===== src/rtl/mem_responder.sv =====
// Multi-cycle memory target: accepts one read/write at a time, waits LAT cycles,
// then performs the access on an internal array and pulses Ready for one cycle.
module mem_responder #(
    parameter int unsigned W   = 8,
    parameter int unsigned AW  = 4,
    parameter int unsigned LAT = 2
) (
    input  logic          Clock,
    input  logic          Reset,
    input  logic          Req,
    input  logic          WriteEnable,
    input  logic [AW-1:0] Addr,
    input  logic [W-1:0]  WData,
    output logic          Busy,
    output logic          Ready,
    output logic [W-1:0]  RData
);

    localparam int unsigned DEPTH = 1 << AW;
    localparam int unsigned CW    = (LAT > 1) ? $clog2(LAT) : 1;

    typedef enum logic [1:0] {
        S_IDLE = 2'd0,
        S_WAIT = 2'd1,
        S_DONE = 2'd2
    } state_t;

    state_t          state;
    state_t          state_next;
    logic [CW-1:0]   cnt;
    logic [CW-1:0]   cnt_next;
    logic            accept_c;
    logic            access_c;
    logic            busy_next;
    logic            ready_next;

    logic            lat_we;
    logic [AW-1:0]   lat_addr;
    logic [W-1:0]    lat_wdata;
    logic [W-1:0]    mem [DEPTH];

    // Next-state, counter and strobe decode
    always_comb begin
        state_next = state;
        cnt_next   = cnt;
        accept_c   = 1'b0;
        access_c   = 1'b0;
        unique case (state)
            S_IDLE, S_DONE: begin
                if (Req) begin
                    accept_c   = 1'b1;
                    cnt_next   = CW'(LAT - 1);
                    state_next = S_WAIT;
                end else begin
                    state_next = S_IDLE;
                end
            end
            S_WAIT: begin
                if (cnt != '0) begin
                    cnt_next = cnt - CW'(1);
                end else begin
                    access_c   = 1'b1;
                    state_next = S_DONE;
                end
            end
            default: state_next = S_IDLE;
        endcase
        busy_next  = (state_next == S_WAIT);
        ready_next = (state_next == S_DONE);
    end

    // State, request latch and registered status outputs
    always_ff @(posedge Clock or negedge Reset) begin
        if (!Reset) begin
            state     <= S_IDLE;
            cnt       <= '0;
            Busy      <= 1'b0;
            Ready     <= 1'b0;
            lat_we    <= 1'b0;
            lat_addr  <= '0;
            lat_wdata <= '0;
        end else begin
            state <= state_next;
            cnt   <= cnt_next;
            Busy  <= busy_next;
            Ready <= ready_next;
            if (accept_c) begin
                lat_we    <= WriteEnable;
                lat_addr  <= Addr;
                lat_wdata <= WData;
            end
        end
    end

    // Array and read-data register; reset clears every word so an abort leaves no trace
    always_ff @(posedge Clock or negedge Reset) begin
        if (!Reset) begin
            RData <= '0;
            for (int unsigned i = 0; i < DEPTH; i++) begin
                mem[AW'(i)] <= '0;
            end
        end else if (access_c) begin
            if (lat_we) begin
                mem[lat_addr] <= lat_wdata;
            end else begin
                RData <= mem[lat_addr];
            end
        end
    end

endmodule


===== config.mk =====
export PLATFORM = asap7
export DESIGN_NAME = mem_responder
export DESIGN_NICKNAME = d
export VERILOG_FILES = /design/src/rtl/mem_responder.sv
export SDC_FILE = /design/constraint.sdc
export NUM_CORES = 1
export LEC_CHECK = 0
export ABC_CLOCK_PERIOD_IN_PS = 280
export BUFFER_PORTS_ARGS = -buffer_cell BUFx2_ASAP7_75t_R
export CORE_ASPECT_RATIO = 0.5
export CORE_MARGIN = 1
export CORE_UTILIZATION = 53
export CORNER = BC
export CTS_CLUSTER_SIZE = 14
export DETAILED_ROUTE_END_ITERATION = 12
export PLACE_DENSITY = 0.78
export SYNTH_ARGS = -nofsm -noshare
export SYNTH_HDL_FRONTEND = slang
export SYNTH_SLANG_ARGS = --single-unit

===== constraint.sdc =====
# times in ps, capacitances in fF
create_clock -name Clock -period 280 [get_ports Clock]
set_input_delay 56 -clock Clock [delete_from_list [all_inputs] [get_ports Clock]]
set_output_delay 56 -clock Clock [all_outputs]
set_load 1 [all_outputs]

==> run summary, run 1 <==
Status -> complete, no violations
PostCTS Resize Cnt -> 0
Nets -> 952
Residual DRC -> 0
Top cells by area, synth -> DFFASRHQNx1 (49%), AOI21x1 (8.6%), NAND2x1 (7.2%), AND3x1 (6.8%), OA21x2 (5.6%)
Max Fclk -> 4280 MHz
Synthesized area per cell -> 0.149 µm²
Htree depth -> 4
Total number of vias -> 8135
Detailed Route WL -> 2510 µm
Diode count -> 0
Hold Vio Cnt, Final -> 0
M3 wire length -> 1260 µm
Wire per inst -> 2.45 µm
Seq cells post-synth -> 152
Synth Instances -> 788
IO Count -> 26
Cell-by-cell trace of the critical path -> INVx3 -> AND5x2 -> NAND2x1 -> NAND2x1 -> OA21x2
Setup CP Type -> flip-flop to flip-flop
Pwr dens -> 31000 nW/µm²
Area leader, netlist -> DFFASRHQNx1
Violation count after the first detailed-route iteration -> 272
Worst Tran Pin Value -> 174 ps
Avg Vias per Cell -> 7.94
Hpwl dp -> 1680 µm
CTS buffer count -> 17
Area grow syn2layout -> 10.3%
WP data required -> 328 ps
# Post-CTS Setup Buffers -> 0
Routed M2 length -> 883 µm
Most used DFF post-synth -> DFFASRHQNx1
DIE AREA -> 289 µm²
VDD IR max -> 9.74 mV
Yosys top cell area share -> 0.490
Skew final -> 4.00 ps
Core area -> 216 µm²
WP depth -> 5
Dpl cells -> 993
Clock sink count -> 152
CTS Root Cell -> BUFx4
Crit path top cell by count -> NAND2x1
Crit start category -> flip-flop
Worst skew pair latency -> 63 ps
M4 WL post-DR -> 320 µm
Critical path's top delay family -> simple AND/OR/NAND/NOR gates
Max Buffers Root-to-Sink -> 2
Largest net degree at the start of global routing -> 61
Final period utilization -> 0.835
Max Cap Viol -> 0
Most common cell in the netlist -> DFFASRHQNx1
Total gr overflow -> 0
Synth warn -> 1
WP buf/inv -> 1
Crit end category -> flip-flop
Worst-path clk slew -> 14 ps
Overall Global Routing Usage -> 0.109
Slowest stage delay, CP -> 64 ps
Number of global-route vias before repair -> 7045
Slowest-stage cell, CP -> DFFASRHQNx1
CTS tree -> done
Chip width -> 23.1 µm
GPL Wtd Cong -> 0.581
First-pass GRT wire length -> 3910 µm
Fraction of the yosys area taken by sequential cells -> 0.490
Layout Cells excl Fill -> 1024
Yosys cell types -> 26
IO Port Bufs -> 25
Detail Route Antenna Nets -> 0
Slew Viols, Final -> 0
Unrepaired setup endpoints after global routing -> no
Share of layout cells above drive strength 1 -> 0.241
Worst Hold Depth -> 2
Post-synthesis async set-or-reset flop share -> 1.00
Die H -> 12.5 µm
Hold_buf cts -> 0
Tmin final -> 234 ps
Drt first pass iters -> 4
Setup Viol. Count Final -> 0
Mapped cell area -> 118 µm²
Starting Density -> 0.546
Rows -> 38
Post-synth top cells -> DFFASRHQNx1 (152), NAND2x1 (97), AND3x1 (92)
Worst Path Max Fanout -> 15
Max-slew headroom -> 0.456
Worst EP arrival -> 282 ps
Worst hold slack -> 5.33 ps
Worst min-delay path class -> input port to flip-flop
Worst R2R Path Depth -> 5
Leak -> 60.8 nW
Fin Setup TNS -> 0 ps
==> routing by layer <==
layer  vias up  global-route usage  part of all wire
M5           2              0.0222             0.019
M7           -                   0                 0
M2        4625               0.263              0.35
M1        2830                   -                 -
M6           0                   0                 0
M3         625               0.220              0.50
M4          53              0.0286              0.13
==> worst paths after layout <==
| kind | startpoint | endpoint | slack (ps) |
|---|---|---|---|
| max in group asynchronous | Reset | mem[107] | 168 |
| worst max-delay path | lat_addr[2] | mem[69] | 46 |
| worst min register to register | mem[42] | mem[42] | 39 |
| min in group asynchronous | Reset | mem[56] | 8 |
| worst min-delay path | WData[4] | lat_wdata[4] | 5 |
| worst max register to register | lat_addr[2] | mem[69] | 46 |
==> worst reg2reg max path: stages, from the launching register on <==
cell and delay [ps]:
DFFASRHQNx1 64, INVx3 19, AND5x2 50, NAND2x1 50
NAND2x1 19, OA21x2 17
==> cells by family (layout without fill, tap and decap cells) <==
logic type             count (synthesis)  after routing  synth area share
AOI/OAI and AO/OA                    264            264             0.240
buffers and inverters                138            147            0.0808
DFF                                  152            152             0.490
other                                  1            152          0.000372
and+or+nand+nor                      233            233             0.189
==> registers in the layout, summed over array words and instances (netlist names) <==
name,flops
state,1
RData,8
lat_addr,4
cnt,1
lat_we,1
lat_wdata,8
Ready,1
mem,128
==> power breakdown <==
part	internal, mW	total [mW]	leakage, nW	switching, mW
Combinational	0.746	1.63	39.1	0.888
Clock	0.543	0.864	5.30	0.321
Sequential	1.16	1.52	16.4	0.364
==> final cells by class <==
class                   instances  area [µm²]
repair buffers                 44        3.79
fillers                      1083        85.8
clock inverters                 3       0.248
flip-flops and latches        152        57.6
inverters                      72        3.30
well taps                      76        2.22
multi-input cells             497        50.4
tie cells                     152        6.65
clock buffers                  28        5.44
==> per-stage QoR <==
step | worst slack [ps] | total power, mW | util | area [µm²]
after detailed placement | 51.9 | 3.14 | 0.575 | 124
after floorplan | 94.3 | 2.97 | - | 124
final | 46.2 | 4.02 | 0.602 | 130
after CTS | 49.3 | 3.99 | 0.602 | 130
after global routing | 39.7 | 4.12 | 0.602 | 130
after global placement | 52.5 | 3.12 | 0.575 | 124
==> layout by cell type, fill, tap and decap left out <==
master | Yosys | final
BUFx3 | 15 | 15
AO21x1 | 56 | 56
AND3x1 | 92 | 92
TIEHIx1 | 1 | 152
BUFx8 | 0 | 3
BUFx2 | 36 | 26
INVx4 | 0 | 2
BUFx6f | 8 | 5
DFFASRHQNx1 | 152 | 152
INVx3 | 1 | 2
OR5x1 | 8 | 8
INVx2 | 3 | 3
AND5x2 | 4 | 4
BUFx12 | 0 | 6
BUFx10 | 0 | 16
AND2x2 | 10 | 10
BUFx4 | 0 | 1
OA21x2 | 65 | 65
AOI21x1 | 87 | 87
INVx6 | 1 | 1
AO33x2 | 1 | 1
NOR2x1 | 8 | 8
INVx1 | 67 | 67
OA211x2 | 55 | 55
AND2x4 | 2 | 2
NAND2x1 | 97 | 97
NOR2x2 | 1 | 1
NAND2x2 | 10 | 10
OR3x1 | 1 | 1
Power figures use the tool's default switching activity.
==> inputs of run 2 (changes only) <==
ABC_CLOCK_PERIOD_IN_PS = 205   (was 280)
PLACE_DENSITY = 0.8   (was 0.78)
clock period = 205 ps   (was 280 ps; I/O delays follow)
==> run summary, run 2 (synthesis results as in run 1) <==
Tmin final -> 208 ps (was 234 ps)
Status -> finished, violations left (was complete, no violations)
R2r startpoint -> lat_addr[1] (was lat_addr[2])
M3 wire length -> 1190 µm (was 1260 µm)
Detail Route Antenna Nets -> 0 (unchanged)
Hold Vio Cnt, Final -> 0 (unchanged)
CTS buffer count -> 17 (unchanged)
Setup Viol. Count Final -> 3 (was 0)
Slowest stage delay, CP -> 48 ps (was 64 ps)
Number of global-route vias before repair -> 7225 (was 7045)
IO Count -> 26 (unchanged)
Post-route worst setup slack -> -2.89 ps (was 46.2 ps)
Fillers -> 1039 (was 1083)
WP data required -> 253 ps (was 328 ps)
Violation count after the first detailed-route iteration -> 218 (was 272)
Biggest register -> mem (unchanged)
Rows -> 38 (unchanged)
Worst Setup SP -> lat_addr[1] (was lat_addr[2])
IO Port Bufs -> 25 (unchanged)
Unrepaired setup endpoints after global routing -> yes (was no)
Wire per inst -> 2.25 µm (was 2.45 µm)
CTS Root Cell -> BUFx4 (unchanged)
Avg Vias per Cell -> 7.67 (was 7.94)
Area grow syn2layout -> 14.5% (was 10.3%)
Share of layout cells above drive strength 1 -> 0.284 (was 0.241)
Overall Global Routing Usage -> 0.105 (was 0.109)
Cell-by-cell trace of the critical path -> BUFx10 -> BUFx12f -> NAND2x1 -> OA211x2 -> OA21x2 -> AO21x1 -> OA21x2 (was INVx3 -> AND5x2 -> NAND2x1 -> NAND2x1 -> OA21x2)
Crit end category -> flip-flop (unchanged)
VDD IR max -> 12.7 mV (was 9.74 mV)
Failing checks -> negative setup slack
CTS tree -> done (unchanged)
Chip width -> 23.1 µm (unchanged)
Htree depth -> 4 (unchanged)
Final Instance Area -> 135 µm² (was 130 µm²)
Hpwl dp -> 1690 µm (was 1680 µm)
Hold_sp -> WData[2] (was WData[4])
Skew final -> 4.09 ps (was 4.00 ps)
Crit start category -> flip-flop (unchanged)
Largest net degree at the start of global routing -> 50 (was 61)
Residual DRC -> 0 (unchanged)
Slew Viols, Final -> 0 (unchanged)
Clock sink count -> 152 (unchanged)
Worst min-delay path class -> input port to flip-flop (unchanged)
Final period utilization -> 1.01 (was 0.835)
GPL Wtd Cong -> 0.610 (was 0.581)
Leak -> 66.0 nW (was 60.8 nW)
Highest-count cells in the layout ignoring fill and taps -> DFFASRHQNx1 (152), TIEHIx1 (152), NAND2x1 (96), AND3x1 (92), AOI21x1 (87) (was DFFASRHQNx1 (152), TIEHIx1 (152), NAND2x1 (97), AND3x1 (92), AOI21x1 (87))
Max reg flops -> 128 (unchanged)
Nets -> 1007 (was 952)
Setup WS pre-CTS -> 2.14 ps (was 51.9 ps)
Post-layout util -> 0.625 (was 0.602)
Max Fclk -> 4810 MHz (was 4280 MHz)
Top Registers -> mem (128), RData (8), lat_wdata (8) (unchanged)
Slowest-stage cell, CP -> DFFASRHQNx1 (unchanged)
Detailed Route WL -> 2430 µm (was 2510 µm)
Core area -> 216 µm² (unchanged)
Total gr overflow -> 0 (unchanged)
Die H -> 12.5 µm (unchanged)
Crit path top cell by count -> OA21x2 (was NAND2x1)
Starting Density -> 0.546 (unchanged)
Max Cap Viol -> 0 (unchanged)
Total number of vias -> 8281 (was 8135)
Total placed instance area -> 127 µm² (was 124 µm²)
Worst EP arrival -> 256 ps (was 282 ps)
Routed M2 length -> 850 µm (was 883 µm)
Setup CP Type -> flip-flop to flip-flop (unchanged)
First-pass GRT wire length -> 3810 µm (was 3910 µm)
Pwr dens -> 41300 nW/µm² (was 31000 nW/µm²)
Worst-path clk slew -> 12 ps (was 14 ps)
Worst Tran Pin Value -> 124 ps (was 174 ps)
Max-slew headroom -> 0.613 (was 0.456)
M4 WL post-DR -> 353 µm (was 320 µm)
Diode count -> 0 (unchanged)
Worst skew pair latency -> 63 ps (about the same)
DIE AREA -> 289 µm² (unchanged)
Drt first pass iters -> 4 (unchanged)
Max Buffers Root-to-Sink -> 2 (unchanged)
Worst Path Max Fanout -> 45 (was 15)
-- run 2: worst paths after layout --
check,cells past startpoint,slack [ps],endpoint
max,7,-3,RData[0]
min,3,3,lat_wdata[2]
max reg2reg,7,-3,RData[0]
min reg2reg,1,39,mem[52]
max in group asynchronous,4,116,mem[101]
min in group asynchronous,3,9,mem[29]
-- run 2: repair_timing --
item | in CTS | in global routing
cloned | 0 | 0
hold buffers | 14 | 5
setup buffers | 1 | 8
setup endpoints to repair | 7 | 26
hold endpoints to repair | 43 | 5
resized for setup | 3 | 2
pin swaps | 0 | 1
-- run 2: layout make-up --
cell class              count  area [µm²]  area share
clock buffers              21        4.24      0.0315
clock inverters            11       0.991     0.00736
inverters                  72        3.30      0.0245
multi-input cells         497        50.5       0.375
flip-flops and latches    152        57.6       0.428
well taps                  76        2.22      0.0165
tie cells                 152        6.65      0.0494
repair buffers             99        9.14      0.0679
-- run 2: where the power goes --
part           switching, mW  internal, mW
clock                  0.475         0.614
combinational           1.31          1.18
sequential             0.419          1.58
-- run 2: worst max-delay path: cells and delay by family, from the launching register on --
family | cells | cell delay [ps]
flip-flops | 1 | 48
AND/OR/NAND/NOR | 1 | 10
AO/OA/AOI/OAI | 4 | 68
buffers and inverters | 2 | 53
-- run 2: layer usage --
layer  track usage  part of all wire  up-vias
M5          0.0192             0.018        0
M2           0.261              0.35     4591
M3           0.209              0.49      699
M7               0                 0        -
M4          0.0250              0.15       50
M6               0                 0        0
M1               -                 -     2941
-- run 2: per-stage QoR --
| stage | hold slack (ps) | setup TNS (ps) | cells | total power [mW] |
|---|---|---|---|---|
| after global placement | 38.1 | 0 | 1020 | 4.35 |
| final | 2.59 | -5.38 | 1080 | 5.57 |
| after detailed placement | 38.4 | 0 | 1020 | 4.38 |
| after floorplan | 24.1 | 0 | 939 | 4.06 |
| after global routing | 0.145 | -34.8 | 1080 | 5.72 |
| after CTS | 0.0428 | 0 | 1067 | 5.48 |
==> inputs of run 3 (changes only) <==
RECOVER_POWER = 50   (was default)
==> run summary, run 3 (synthesis results as in run 1) <==
Setup CP Type -> flip-flop to flip-flop (unchanged)
Total number of vias -> 8303 (was 8281)
Setup WS pre-CTS -> 2.14 ps (unchanged)
Max Buffers Root-to-Sink -> 2 (unchanged)
Net Switching -> 2.20 mW (about the same)
Crit start category -> flip-flop (unchanged)
Share of layout cells above drive strength 1 -> 0.284 (unchanged)
Comb power frac -> 0.445 (was 0.446)
Residual DRC -> 0 (unchanged)
IO Count -> 26 (unchanged)
Most used routing layer in global routing -> M2 (unchanged)
VDD IR max -> 12.7 mV (about the same)
Clock sink count -> 152 (unchanged)
Overall Global Routing Usage -> 0.105 (unchanged)
Hold Vio Cnt, Final -> 0 (unchanged)
Worst reg-to-reg setup slack -> -6 ps (was -3 ps)
Die H -> 12.5 µm (unchanged)
Final period utilization -> 1.03 (was 1.01)
Critical R2R Capture -> RData[0] (unchanged)
Slew Viols, Final -> 0 (unchanged)
Core area -> 216 µm² (unchanged)
Detailed Route WL -> 2440 µm (was 2430 µm)
Setup Viol. Count Final -> 5 (was 3)
Worst-path clk slew -> 12 ps (about the same)
Tmin final -> 211 ps (was 208 ps)
Worst Tran Pin Value -> 168 ps (was 124 ps)
Highest-count cells in the layout ignoring fill and taps -> DFFASRHQNx1 (152), TIEHIx1 (152), NAND2x1 (96), AND3x1 (92), AOI21x1 (87) (unchanged)
M2 GRT Util -> 0.261 (unchanged)
Htree depth -> 4 (unchanged)
Avg Vias per Cell -> 7.69 (was 7.67)
Net Sw Frac -> 0.396 (was 0.395)
Max reg flops -> 128 (unchanged)
Top Registers -> mem (128), RData (8), lat_wdata (8) (unchanged)
Max-slew headroom -> 0.475 (was 0.613)
Largest net degree at the start of global routing -> 50 (unchanged)
Wire per inst -> 2.26 µm (was 2.25 µm)
Diode count -> 0 (unchanged)
Chip width -> 23.1 µm (unchanged)
CTS tree -> done (unchanged)
Leak -> 65.4 nW (was 66.0 nW)
Violation count after the first detailed-route iteration -> 204 (was 218)
CTS Root Cell -> BUFx4 (unchanged)
Drt first pass iters -> 4 (unchanged)
Worst Hold End -> lat_wdata[2] (unchanged)
M4 GRT Util -> 0.0250 (unchanged)
Hpwl dp -> 1690 µm (unchanged)
Status -> finished, violations left (unchanged)
Number of global-route vias before repair -> 7225 (unchanged)
Final Instance Area -> 134 µm² (was 135 µm²)
Failing checks -> negative setup slack (unchanged)
Biggest register -> mem (unchanged)
Clk pwr share -> 0.196 (was 0.195)
CTS buffer count -> 17 (unchanged)
Nets -> 1007 (unchanged)
Pwr dens -> 41500 nW/µm² (was 41300 nW/µm²)
Detail Route Antenna Nets -> 0 (unchanged)
GPL Wtd Cong -> 0.610 (unchanged)
Register share of total power -> 0.359 (about the same)
Unrepaired setup endpoints after global routing -> yes (unchanged)
Worst EP arrival -> 259 ps (was 256 ps)
Hold_sp -> WData[2] (unchanged)
P_int -> 3.36 mW (was 3.37 mW)
First-pass GRT wire length -> 3810 µm (unchanged)
Fillers -> 1036 (was 1039)
Post-route worst setup slack -> -6.18 ps (was -2.89 ps)
Max Cap Viol -> 0 (unchanged)
IO Port Bufs -> 25 (unchanged)
Worst skew pair latency -> 63 ps (about the same)
Total gr overflow -> 0 (unchanged)
Worst hold slack -> 1.97 ps (was 2.59 ps)
Max Fclk -> 4740 MHz (was 4810 MHz)
Worst Path Max Fanout -> 45 (unchanged)
DIE AREA -> 289 µm² (unchanged)
Starting Density -> 0.546 (unchanged)
R2r startpoint -> lat_addr[1] (unchanged)
Worst Hold Depth -> 3 (unchanged)
Total placed instance area -> 127 µm² (unchanged)
WP data required -> 253 ps (about the same)
Crit end category -> flip-flop (unchanged)
Worst R2R Path Depth -> 7 (unchanged)
Worst min-delay path class -> input port to flip-flop (unchanged)
Skew final -> 4.07 ps (was 4.09 ps)
M3 Use GR -> 0.209 (unchanged)
Rows -> 38 (unchanged)
Area grow syn2layout -> 14.1% (was 14.5%)
run 3: cell types whose count changed in the layout (fill, tap and decap cells not counted):
cell and delta:
BUFx2 +5, BUFx3 -2, BUFx6f -2, BUFx24 -1
run 3: worst max path at each step:
stage           startpoint        to  slack [ps]  cells after the start
3_3_place_gp   lat_addr[1]  RData[0]           3                      7
4_1_cts              Ready     Ready           1                      2
6_report       lat_addr[1]  RData[0]          -6                      7
5_1_grt        lat_addr[1]  RData[0]          -6                      7
3_5_place_dp   lat_addr[1]   mem[76]           2                      6
2_1_floorplan     state[0]  mem[126]          19                      6
run 3: power by group through the flow:
| stage | logic [mW] | clock network (mW) | registers, mW |
|---|---|---|---|
| floorplan | 2.17 | 0 | 1.88 |
| global placement | 2.34 | 0 | 2.01 |
| detailed placement | 2.37 | 0 | 2.02 |
| CTS | 2.39 | 1.09 | 2.00 |
| global route | 2.57 | 1.13 | 2.02 |
| finish | 2.48 | 1.09 | 2.00 |
run 3: worst max-delay path, cell delays in order, from the launching register on:
cell	delay, ps
DFFASRHQNx1	49
BUFx10	28
BUFx12f	26
NAND2x1	10
OA211x2	20
OA21x2	16
AO21x1	15
OA21x2	17
run 3: repair_timing:
item,in CTS,in global routing
endpoints found under the hold margin,43,5
resized for setup,3,2
hold buffers,14,5
pin swaps,0,1
setup buffers,1,8
endpoints found under the setup margin,7,26
run 3: area by class of cell:
class,instances,area (µm²),area share
Clock buffer,21,4.24,0.0316
Inverter,72,3.30,0.0246
Tap cell,76,2.22,0.0165
Tie cell,152,6.65,0.0496
Sequential cell,152,57.6,0.429
Multi-Input combinational cell,497,50.5,0.377
Timing Repair Buffer,99,8.60,0.0641
Clock inverter,11,0.991,0.00739
run 3: through the flow:
step | instances | power [mW] | TNS (ps) | util
after floorplan | 939 | 4.06 | 0 | -
final | 1080 | 5.57 | -17.7 | 0.623
after detailed placement | 1020 | 4.38 | 0 | 0.589
after CTS | 1067 | 5.48 | 0 | 0.619
after global placement | 1020 | 4.35 | 0 | 0.589
after global routing | 1080 | 5.72 | -34.8 | 0.623
run 3: layer usage:
| layer | wire length [µm] | part of all wire |
|---|---|---|
| M7 | 0 | 0 |
| M6 | 0 | 0 |
| M5 | 42 | 0.017 |
| M4 | 350 | 0.14 |
| M3 | 1200 | 0.49 |
| M2 | 848 | 0.35 |
